--- config.mk ---
export PLATFORM = asap7
export DESIGN_NAME = saradc_sar_ctrl
export DESIGN_NICKNAME = d
export VERILOG_FILES = /design/src/rtl/saradc_sar_ctrl.sv
export SDC_FILE = /design/constraint.sdc
export NUM_CORES = 1
export LEC_CHECK = 0
export BUFFER_PORTS_ARGS = -buffer_cell BUFx2_ASAP7_75t_R
export CAP_MARGIN = 20
export CELL_PAD_IN_SITES_DETAIL_PLACEMENT = 1
export CELL_PAD_IN_SITES_GLOBAL_PLACEMENT = 1
export CORE_MARGIN = 1
export CORE_UTILIZATION = 38
export CORNER = TC
export DETAILED_ROUTE_END_ITERATION = 10
export HOLD_SLACK_MARGIN = 10.0
export PLACE_DENSITY = 0.78
export SLEW_MARGIN = 25
export SYNTH_ARGS = -nofsm -noshare
export SYNTH_HDL_FRONTEND = slang
export SYNTH_SLANG_ARGS = --single-unit
--- constraint.sdc ---
# times in ps, capacitances in fF
create_clock -name CLK -period 225 [get_ports CLK]
set_input_delay 22.5 -clock CLK [delete_from_list [all_inputs] [get_ports CLK]]
set_output_delay 22.5 -clock CLK [all_outputs]
set_load 2 [all_outputs]
--- src/rtl/saradc_sar_ctrl.sv ---
// rtl/saradc_sar_ctrl.sv - SAR sequencer driving CDAC switch groups through sample, hold and bit trials.
// Optional SARADC_SAR_CTRL_CMP_SETTLE_EN: two cycles per trial (settle, then decide).
module saradc_sar_ctrl #(
    parameter int NB    = 8,
    parameter int NSAMP = 2
) (
    input  logic          CLK,
    input  logic          RSTN,
    input  logic          START,
    input  logic          CMP,
    output logic [NB-1:0] CRI,
    output logic [NB-1:0] CRIB,
    output logic [NB-1:0] CRH,
    output logic [NB-1:0] CRHB,
    output logic [NB-1:0] CRL,
    output logic [NB-1:0] CRLB,
    output logic          BUSY,
    output logic          EOC,
    output logic [NB-1:0] DOUT
);

    localparam int SW = (NSAMP > 1) ? $clog2(NSAMP) : 1;
    localparam int KW = (NB > 1) ? $clog2(NB) : 1;

    typedef enum logic [2:0] {
        S_IDLE,
        S_SAMPLE,
        S_HOLD,
        S_CONV,
        S_DONE
    } state_t;

    state_t        state_q, state_d;
    logic [SW-1:0] scnt_q, scnt_d;
    logic [KW-1:0] k_q, k_d;
    logic [NB-1:0] t_q, t_d;
    logic [NB-1:0] cri_q, cri_d, crh_q, crh_d, crl_q, crl_d;
    logic [NB-1:0] dout_q, dout_d;
    logic          busy_q, busy_d, eoc_q, eoc_d;
    logic          decide;
`ifdef SARADC_SAR_CTRL_CMP_SETTLE_EN
    logic          ph_q, ph_d;
`endif

    always_comb begin
        state_d = state_q;
        scnt_d  = scnt_q;
        k_d     = k_q;
        t_d     = t_q;
        dout_d  = dout_q;
`ifdef SARADC_SAR_CTRL_CMP_SETTLE_EN
        ph_d    = ph_q;
        decide  = ph_q;
`else
        decide  = 1'b1;
`endif
        case (state_q)
            S_IDLE: begin
                if (START) begin
                    state_d = S_SAMPLE;
                    scnt_d  = '0;
                end
            end
            S_SAMPLE: begin
                if (scnt_q == SW'(NSAMP - 1)) state_d = S_HOLD;
                else                          scnt_d  = scnt_q + SW'(1);
            end
            S_HOLD: begin
                state_d        = S_CONV;
                t_d            = '0;
                t_d[NB-1]      = 1'b1;
                k_d            = KW'(NB - 1);
`ifdef SARADC_SAR_CTRL_CMP_SETTLE_EN
                ph_d           = 1'b0;
`endif
            end
            S_CONV: begin
`ifdef SARADC_SAR_CTRL_CMP_SETTLE_EN
                ph_d = ~ph_q;
`endif
                // CMP=1 means the trial level overshoots the input, so drop the bit
                if (decide) begin
                    t_d[k_q] = ~CMP;
                    if (k_q != '0) begin
                        t_d[k_q - KW'(1)] = 1'b1;
                        k_d               = k_q - KW'(1);
                    end else begin
                        state_d = S_DONE;
                        dout_d  = t_d;
                    end
                end
            end
            S_DONE: begin
                if (START) begin
                    state_d = S_SAMPLE;
                    scnt_d  = '0;
                end else begin
                    state_d = S_IDLE;
                end
            end
            default: state_d = S_IDLE;
        endcase

        // Outputs are decoded from the next state so every port comes straight off a flop
        cri_d  = (state_d == S_SAMPLE) ? '1 : '0;
        crh_d  = (state_d == S_CONV) ? t_d : '0;
        crl_d  = (state_d == S_CONV) ? ~t_d : '0;
        busy_d = (state_d != S_IDLE);
        eoc_d  = (state_d == S_DONE);
    end

    always_ff @(posedge CLK or negedge RSTN) begin
        if (!RSTN) begin
            state_q <= S_IDLE;
            scnt_q  <= '0;
            k_q     <= '0;
            t_q     <= '0;
            cri_q   <= '0;
            crh_q   <= '0;
            crl_q   <= '0;
            dout_q  <= '0;
            busy_q  <= 1'b0;
            eoc_q   <= 1'b0;
`ifdef SARADC_SAR_CTRL_CMP_SETTLE_EN
            ph_q    <= 1'b0;
`endif
        end else begin
            state_q <= state_d;
            scnt_q  <= scnt_d;
            k_q     <= k_d;
            t_q     <= t_d;
            cri_q   <= cri_d;
            crh_q   <= crh_d;
            crl_q   <= crl_d;
            dout_q  <= dout_d;
            busy_q  <= busy_d;
            eoc_q   <= eoc_d;
`ifdef SARADC_SAR_CTRL_CMP_SETTLE_EN
            ph_q    <= ph_d;
`endif
        end
    end

    assign CRI  = cri_q;
    assign CRIB = ~cri_q;
    assign CRH  = crh_q;
    assign CRHB = ~crh_q;
    assign CRL  = crl_q;
    assign CRLB = ~crl_q;
    assign BUSY = busy_q;
    assign EOC  = eoc_q;
    assign DOUT = dout_q;

endmodule

==> results of run 1 <==
==> worst paths after layout <==
| check | start | end | slack, ps |
|---|---|---|---|
| worst max register to register | k_q[2]$_DFFE_PN0P_ | t_q[0]$_DFF_PN0_ | -19 |
| worst min register to register | DOUT[6]$_DFFE_PN0P_ | DOUT[6]$_DFFE_PN0P_ | 54 |
| min in group CLK | CMP | CRH[4]$_DFF_PN0_ | 20 |
| worst min-delay path | RSTN | t_q[2]$_DFF_PN0_ | 12 |
| worst max-delay path | k_q[2]$_DFFE_PN0P_ | t_q[0]$_DFF_PN0_ | -19 |
| max in group asynchronous | RSTN | CRH[4]$_DFF_PN0_ | 175 |
==> critical path, delay by kind of cell (launching register included) <==
kind	cells	cell delay, ps
flip-flops	1	79
AO/OA/AOI/OAI	2	46
AND/OR/NAND/NOR	2	71
buffers and inverters	1	31
==> cell type report <==
class	instances	area, µm²
Clock inverter	1	0.0729
Tie cell	41	1.79
Timing Repair Buffer	105	8.68
Clock buffer	7	0.612
Sequential cell	41	15.5
Inverter	39	1.74
Multi-Input combinational cell	94	10.1
Tap cell	64	1.87
Fill cell	572	34.8
==> power by group <==
group          switching, W  internal, W  leakage, nW
clock             0.0000682    0.0000437        0.725
sequential        0.0000669     0.000348         7.07
combinational      0.000415     0.000428         21.6
==> metrics by stage <==
| stage | setup WS (ps) | std cells | setup TNS [ps] | power, W | hold slack, ps |
|---|---|---|---|---|---|
| 2_1_floorplan | -15.0 | 239 | -67.3 | 0.000955 | 1.34 |
| 3_3_place_gp | -9.38 | 370 | -116 | 0.00120 | 56.9 |
| 3_5_place_dp | -12.5 | 370 | -187 | 0.00121 | 57.2 |
| 4_1_cts | -16.2 | 389 | -284 | 0.00135 | 13.3 |
| 5_1_grt | -24.1 | 392 | -552 | 0.00142 | 15.4 |
| 6_report | -19.1 | 392 | -361 | 0.00137 | 12.2 |
==> layout by cell type (no fill, tap or decap) <==
cell type    netlist  final
AO221x1            2      2
INVx3              0      1
BUFx3              4     32
INVx2              2      2
AND2x4             0      4
BUFx2             17     71
AOI211x1           2      2
AO221x2            1      1
OAI22x1            4      4
AOI21x1            6      6
OAI21x1            5      5
BUFx6f             2      7
NOR3x1             2      2
NOR2x1             8      6
INVx1             37     37
NAND2x1            5      5
OA21x2            15     15
OR4x2              1      1
NOR2x2             0      2
AO21x1             5      5
TIEHIx1            1     41
AND3x1             6      6
AND2x2             9      5
OR5x1              1      1
OR3x2              0      1
DFFASRHQNx1       41     41
AND4x1             3      3
OR4x1              2      2
OR2x2              3      3
BUFx8              0      1
AND4x2             1      1
OR3x1             12     11
OA211x2            1      1
BUFx4f             1      1
==> per-layer routing <==
metal | GRT usage | part of all wire
M2 | 0.147 | 0.37
M3 | 0.150 | 0.50
M7 | 0 | 0
M6 | 0 | 0
M4 | 0.0151 | 0.064
M5 | 0.0354 | 0.066
==> cell families after synthesis <==
family | share of synthesized area
compound gates | 0.164
flops | 0.536
other cells | 0.00151
simple gates | 0.170
buf+inv | 0.129
==> repair_timing <==
item / 4_1_cts / 5_1_grt
gates resized for setup: 4 / 6
setup endpoints to repair: 40 / 32
cloned: 1 / 0
hold buffers: 4 / 0
pin swaps: 15 / 9
endpoints found under the hold margin: 45 / 0
setup buffers: 6 / 3
==> sequential cells by signal, indices dropped and copies added, names as in the netlist <==
register / count
CRH: 8
CRL: 8
DOUT: 8
t_q: 8
k_q: 3
state_q: 2
BUSY: 1
CRI: 1
EOC: 1
scnt_q: 1
==> metrics.yaml, run 1 <==
global_route:
  grt_pass1_vias: 2191
  track_usage: 0.0710
  grt_pass1_wl_um: 1030
  grt-ovfl-total: 0
  grt_max_degree: 42
pwr:
  power_density_nw_per_um2: 33900
  p_leak_nw: 29.4
  ir_drop_mv: 7.42
placement:
  place_hpwl_um: 497
  placed_area_um2: 38.1
  port_buffers: 61
  gp_congestion: 0.536
logic_synthesis:
  ys.warnings.count: 1
  synth-async-reset-ratio: 1.00
  synth_cell_types: 29
  yosys-top-cells-count: "DFFASRHQNx1 (41), INVx1 (37), BUFx2 (17)"
  synth.avg_cell_area_um2: 0.146
  netlist.area_leader.share: 0.536
  synth_cells: 199
  ys_top_cells_by_area: "DFFASRHQNx1 (54%), INVx1 (5.6%), OA21x2 (5.3%), BUFx2 (4.3%), OR3x1 (3.6%)"
  yosysSeqAreaShare: 0.536
  synth_top_cell_by_area: "DFFASRHQNx1"
  ys.flop_type: "DFFASRHQNx1"
  ys_ff_latch: 41
  syn_area_um2: 29.0
  synth.most_common_cell: "DFFASRHQNx1"
cells_and_area:
  fin_util: 0.537
  final_nets: 331
  area_growth_syn_to_layout_pct: 39.1
  design_area_um2: 40.4
  final_layout_size_suffix_gt1_frac: 0.454
  diodes: 0
detailed_routing:
  drc: 0
  wl_m2_um: 233
  via_count: 2220
  via_per_inst: 5.66
  drt_iter0_markers: 47
  dr.pass1.iters: 3
  ant_nets: 0
  m3_wirelength_um: 321
  wl_m4_um: 41
  wl_per_cell_um: 1.63
  wl_um: 638
timing:
  fin_ws_ps: -19.1
  final_hold_viol_count: 0
  finalSetupViolCount: 32
  tightest_slew_ps: 179
  slew_headroom: 0.441
  drv_slew: 0
  rsz0062_at_grt: "yes"
  clock_skew_ps: 4.43
  max_freq_mhz: 4100
  layout_min_cycle_time_ps: 244
  post-route-period-util: 1.09
clock_tree:
  ctsRootBufferMaster: "BUFx2"
  cts_buffer_depth: 2
  cts_made_buffers: 5
  cts.sinks: 41
  cts_tree: "done"
  worstSkewPairLatency_ps: 53
  path_clk_slew_ps: 36
  cts.htree.levels: 2
critical_path:
  r2r_cells: 5
  crit_type: "reg2reg"
  cp-end-kind: "flop"
  cp-start-kind: "flop"
  cp_max_fo: 5
  critPathMaxStageDelay_ps: 79
  crit_chain: "BUFx3, AND3x1, OR4x2, AOI21x1, AO221x2"
  slowest_stage: "DFFASRHQNx1"
  cp.arrival_ps: 281
  cp.required_ps: 262
outcome:
  violations: "setup timing"
  outcome: "finished, violations left"
hold_path:
  min_path_type: "in2async"
floorplanning:
  core-area_um2: 75.1
  die_w_um: 10.7
  die_y_um: 10.7
  num_io_pins: 62
  rows: 32
  start_util: 0.386
  die-area_um2: 115
flow_run:
  maxCapViolations: 0
Note: power is estimated with default switching activity, not from simulation.
==> run 2, diff against run 1 <==
--- a/config.mk
+++ b/config.mk
@@ -7,10 +7,8 @@
 export LEC_CHECK = 0
 export BUFFER_PORTS_ARGS = -buffer_cell BUFx2_ASAP7_75t_R
 export CAP_MARGIN = 20
-export CELL_PAD_IN_SITES_DETAIL_PLACEMENT = 1
-export CELL_PAD_IN_SITES_GLOBAL_PLACEMENT = 1
 export CORE_MARGIN = 1
-export CORE_UTILIZATION = 38
+export CORE_UTILIZATION = 48
 export CORNER = TC
 export DETAILED_ROUTE_END_ITERATION = 10
 export HOLD_SLACK_MARGIN = 10.0
==> metrics.yaml, run 2 (synthesized netlist as in run 1, its figures left out) <==
detailed_routing:
  wl_per_cell_um: 1.53  # -5.8%
  m3_wirelength_um: 303  # -5.6%
  drt_iter0_markers: 41  # -13%
  via_count: 2264  # +2.0%
  via_per_inst: 5.91  # +4.4%
  wl_m2_um: 195  # -16%
  top_layer: "M5"
  drc: 0  # unchanged
  dr.pass1.iters: 4  # +1
  wl_um: 587  # -8.0%
  wl_m4_um: 59  # +44%
  ant_nets: 0  # unchanged
outcome:
  violations: "setup timing"
  outcome: "finished, violations left"
floorplanning:
  core-area_um2: 58.4  # -22%
  die_y_um: 9.77  # -9.0%
  num_io_pins: 62  # unchanged
  rows: 28  # -13%
  start_util: 0.497  # +0.111
  die_w_um: 9.77  # -9.0%
  die-area_um2: 95.5  # -17%
critical_path:
  cp.arrival_ps: 275  # -6 ps
  cp.required_ps: 262  # about the same
  r2r_start: "k_q[0]$_DFFE_PN0P_"
  crit_type: "reg2reg"
  cp-end-kind: "flop"
  cp_max_fo: 6  # +1
  startpoint: "k_q[0]$_DFFE_PN0P_"
  r2r_cells: 5  # unchanged
  cp-start-kind: "flop"
timing:
  drv_slew: 0  # unchanged
  post-route-period-util: 1.06  # -0.0264
  max_freq_mhz: 4200  # +2.5%
  clock_skew_ps: 5.29  # +0.859 ps
  rsz0062_at_grt: "yes"
  slew_headroom: 0.448  # +0.00773
  final_hold_viol_count: 0  # unchanged
  layout_min_cycle_time_ps: 238  # -5.95 ps
  finalSetupViolCount: 31  # -3.1%
  timing.hold.ws_ps: 10.2  # -1.92 ps
  tightest_slew_ps: 177  # -2.47 ps
  fin_ws_ps: -13.2  # +5.95 ps
clock_tree:
  cts_buffer_depth: 2  # unchanged
  path_clk_slew_ps: 39  # +3 ps
  ctsRootBufferMaster: "BUFx2"
  cts_made_buffers: 5  # unchanged
  cts.htree.levels: 2  # unchanged
  cts_tree: "done"
  cts.sinks: 41  # unchanged
  worstSkewPairLatency_ps: 53  # about the same
pwr:
  ir_drop_mv: 7.24  # -2.5%
  power_density_nw_per_um2: 34300  # +1.1%
  p_leak_nw: 29.9  # +1.7%
global_route:
  grt_max_degree: 42  # unchanged
  track_usage: 0.0767  # +0.00562
  grt_pass1_vias: 2029  # -7.4%
  grt_pass1_wl_um: 944  # -8.6%
  grt-ovfl-total: 0  # unchanged
cells_and_area:
  diodes: 0  # unchanged
  mostFrequentLayoutCell: "BUFx2"
  final_nets: 331  # unchanged
  fin_util: 0.693  # +0.155
  final_layout_size_suffix_gt1_frac: 0.462  # +0.00751
  area_growth_syn_to_layout_pct: 39.3
  final_cell_mix: "BUFx2 (70), DFFASRHQNx1 (41), TIEHIx1 (41), INVx1 (35), BUFx3 (30)"
placement:
  port_buffers: 61  # unchanged
  place_hpwl_um: 427  # -14%
  gp_congestion: 0.500  # -6.8%
hold_path:
  min_path_type: "in2async"
flow_run:
  maxCapViolations: 0  # unchanged
-- run 2: worst max-delay path, cell delays in order, from the launching register on --
cell and delay [ps]:
DFFASRHQNx1 72, BUFx6f 26, AND3x1 20, OR4x2 55, AOI21x1 22, AO221x2 26
-- run 2: cell type report --
cell class,count,area [µm²]
flip-flops and latches,41,15.5
fillers,303,17.9
clock buffers,6,0.569
inverters,39,1.76
multi-input cells,94,10.1
repair buffers,105,8.94
tie cells,41,1.79
well taps,56,1.63
clock inverters,1,0.0729
-- run 2: where the power goes --
| part | switching [W] | internal [W] |
|---|---|---|
| Combinational | 0.000418 | 0.000445 |
| Sequential | 0.0000666 | 0.000348 |
| Clock | 0.0000676 | 0.0000432 |
| Total | 0.000552 | 0.000835 |
-- run 2: what timing repair did --
item                                   CTS  global route
setup endpoints to repair               36            39
gates cloned                             1             0
endpoints found under the hold margin   44             1
hold buffers                             3             1
setup buffers                            7             6
pin swaps                               15            15
gates resized for setup                 12             8
-- run 2: final timing paths --
check	endpoint	slack [ps]
max	t_q[0]$_DFF_PN0_	-13
max in group asynchronous	t_q[7]$_DFF_PN0_	172
min	DOUT[6]$_DFFE_PN0P_	10
max reg2reg	t_q[0]$_DFF_PN0_	-13
min reg2reg	t_q[6]$_DFF_PN0_	54
min in group CLK	CRH[4]$_DFF_PN0_	20
-- run 2: layer usage --
layer / track usage / vias up
M7: 0 / -
M6: 0 / 0
M5: 0.0345 / 0
M4: 0.0226 / 42
M3: 0.156 / 185
M2: 0.163 / 1200
M1: - / 837
-- run 2: metrics by stage --
step                total power, W  instances  setup slack [ps]  cell area [µm²]  setup TNS (ps)
floorplan                 0.000955        239             -15.0             30.8           -67.3
global placement           0.00118        358             -10.2             37.4           -73.1
detailed placement         0.00119        358             -15.0             37.4            -112
CTS                        0.00135        376             -15.8             39.5            -189
global route               0.00144        383             -17.7             40.4            -337
finish                     0.00139        383             -13.2             40.4            -206
==> run 3, diff against run 2 <==
--- a/config.mk
+++ b/config.mk
@@ -12,7 +12,7 @@
 export CORNER = TC
 export DETAILED_ROUTE_END_ITERATION = 10
 export HOLD_SLACK_MARGIN = 10.0
-export PLACE_DENSITY = 0.78
+export PLACE_DENSITY_LB_ADDON = 0.1
 export SLEW_MARGIN = 25
 export SYNTH_ARGS = -nofsm -noshare
 export SYNTH_HDL_FRONTEND = slang
==> metrics.yaml, run 3 (synthesized netlist as in run 1, its figures left out) <==
critical_path:
  path_delay_family: "simple AND/OR/NAND/NOR gates"
  crit_type: "reg2reg"
  slowest_stage: "DFFASRHQNx1"
  cpMostUsedCell: "BUFx3"
  critPathMaxStageDelay_ps: 74  # +3 ps
  cp-start-kind: "flop"
  cp_num_buf_inv: 2  # +1
  cp.arrival_ps: 283  # +8 ps
  cp.required_ps: 259  # -2 ps
  crit_chain: "BUFx3, NAND2x2, OR5x1, BUFx3, AND2x4, AOI21x1"
  cp-end-kind: "flop"
  r2r_setup_slack_ps: -23  # -10 ps
  cp_max_fo: 5  # -1
pwr:
  power.internal_w: 0.000832  # -0.41%
  combPwrFrac: 0.622  # about the same
  ir_drop_mv: 6.96  # -3.8%
  clockPowerShare: 0.077  # -0.003
  swShare: 0.394  # -0.00396
  p_sw_w: 0.000540  # -2.1%
  p_leak_nw: 30.6  # +2.3%
  power_density_nw_per_um2: 33600  # -2.1%
  seq_power_share: 0.301  # +0.002
detailed_routing:
  dr.pass1.iters: 2  # -2
  via_count: 2249  # -0.66%
  drc: 0  # unchanged
  wl_per_cell_um: 1.52  # -0.88%
  drt_iter0_markers: 38  # -7.3%
  ant_nets: 0  # unchanged
  via_per_inst: 5.75  # -2.7%
  wl_um: 594  # +1.2%
global_route:
  grt_pass1_wl_um: 943  # -0.11%
  grt_pass1_vias: 2079  # +2.5%
  grt_max_degree: 42  # unchanged
  track_usage: 0.0768  # +0.000160
  grt-ovfl-total: 0  # unchanged
cells_and_area:
  final_layout_size_suffix_gt1_frac: 0.463  # +0.000913
  diodes: 0  # unchanged
  fillers: 319  # +5.3%
  mostFrequentLayoutCell: "BUFx2"
  final_nets: 339  # +2.4%
  area_growth_syn_to_layout_pct: 40.9
  instances_no_fill: 391  # +2.1%
  final_cell_mix: "BUFx2 (73), DFFASRHQNx1 (41), TIEHIx1 (41), INVx1 (36), BUFx3 (36)"
  seqCellArea_um2: 15.5  # unchanged
  design_area_um2: 40.9  # +1.1%
  multi_input_area_um2: 10.0  # -0.72%
timing:
  post-route-period-util: 1.10  # +0.0453
  fin_ws_ps: -23.4  # -10.2 ps
  max_freq_mhz: 4030  # -4.1%
  drv_slew: 0  # unchanged
  final_hold_viol_count: 0  # unchanged
  slew_headroom: 0.736  # +0.288
  rsz0062_at_grt: "yes"
  clock_skew_ps: 4.86  # -0.435 ps
  finalSetupViolCount: 33  # +6.5%
  layout_min_cycle_time_ps: 248  # +10.2 ps
  tightest_slew_ps: 84.3  # -92.2 ps
floorplanning:
  start_util: 0.497  # unchanged
  die_w_um: 9.77  # unchanged
  core-area_um2: 58.4  # unchanged
  die_y_um: 9.77  # unchanged
  num_io_pins: 62  # unchanged
  die-area_um2: 95.5  # unchanged
  rows: 28  # unchanged
flow_run:
  maxCapViolations: 0  # unchanged
placement:
  dpl_worst_slack_ps: -14.0  # +1.01 ps
  port_buffers: 61  # unchanged
  gp_congestion: 0.514  # +2.8%
  placed_cells: 360  # +0.56%
  place_hpwl_um: 440  # +3.1%
  placed_area_um2: 37.5  # +0.47%
clock_tree:
  cts.htree.levels: 2  # unchanged
  path_clk_slew_ps: 34  # -4 ps
  cts_made_buffers: 5  # unchanged
  ctsRootBufferMaster: "BUFx2"
  cts.sinks: 41  # unchanged
  cts_tree: "done"
  cts_buffer_depth: 2  # unchanged
  worstSkewPairLatency_ps: 53  # about the same
hold_path:
  min_path_type: "in2reg"
outcome:
  violations: "setup timing"
  outcome: "finished, violations left"
[run 3: cell types whose count changed in the layout (fill, tap and decap cells not counted), moves of 3 or more]
| cell | change |
|---|---|
| BUFx3 | +6 |
| BUFx2 | +3 |
| NOR2x1 | +3 |
| NOR2x2 | -3 |
[run 3: metal layers]
metal / track usage / wire length, µm
M6: 0 / 0
M2: 0.149 / 203
M4: 0.0243 / 42
M7: 0 / 0
M5: 0.0310 / 27
M3: 0.169 / 320
[run 3: area by class of cell]
| class | count | share of cell area |
|---|---|---|
| Timing Repair Buffer | 113 | 0.232 |
| Clock buffer | 7 | 0.0150 |
| Multi-Input combinational cell | 94 | 0.246 |
| Inverter | 39 | 0.0428 |
| Sequential cell | 41 | 0.380 |
| Tie cell | 41 | 0.0439 |
| Tap cell | 56 | 0.0400 |
[run 3: power by group through the flow]
stage / sequential [W] / clock (W) / combinational, W
after global placement: 0.000420 / 0 / 0.000757
final: 0.000413 / 0.000106 / 0.000853
after detailed placement: 0.000423 / 0 / 0.000763
after CTS: 0.000414 / 0.000108 / 0.000822
after floorplan: 0.000437 / 0 / 0.000518
after global routing: 0.000419 / 0.000114 / 0.000891
[run 3: worst min-delay path, cell delays in order]
cell     delay, ps
BUFx2           13
BUFx2           24
AO221x1         25
INVx1            7
[run 3: metrics by stage]
| step | util | hold slack [ps] | total power (W) | TNS, ps |
|---|---|---|---|---|
| final | 0.700 | 20.6 | 0.00137 | -480 |
| after global routing | 0.700 | 19.4 | 0.00142 | -729 |
| after CTS | 0.683 | 11.0 | 0.00134 | -276 |
| after detailed placement | 0.643 | 45.1 | 0.00119 | -142 |
| after global placement | 0.643 | 44.7 | 0.00118 | -94.9 |
| after floorplan | - | 1.34 | 0.000955 | -67.3 |
[run 3: path summary, 6_finish.rpt]
kind                                startpoint                   to  cells after the start
setup / recovery            k_q[2]$_DFFE_PN0P_  DOUT[3]$_DFFE_PN0P_                      6
hold / removal                             CMP     CRH[4]$_DFF_PN0_                      4
setup reg to reg            k_q[2]$_DFFE_PN0P_  DOUT[3]$_DFFE_PN0P_                      6
hold reg to reg            DOUT[6]$_DFFE_PN0P_  DOUT[6]$_DFFE_PN0P_                      1
max in group asynchronous                 RSTN     CRL[4]$_DFF_PN0_                      5
min in group asynchronous                 RSTN     CRL[6]$_DFF_PN0_                      5
[run 3: what timing repair did]
| item | 4_1_cts | 5_1_grt |
|---|---|---|
| hold endpoints to repair | 45 | 10 |
| setup buffers | 10 | 7 |
| resized for setup | 8 | 6 |
| cloned | 1 | 0 |
| endpoints found under the setup margin | 34 | 34 |
| pin swaps | 10 | 8 |
| hold buffers | 5 | 1 |
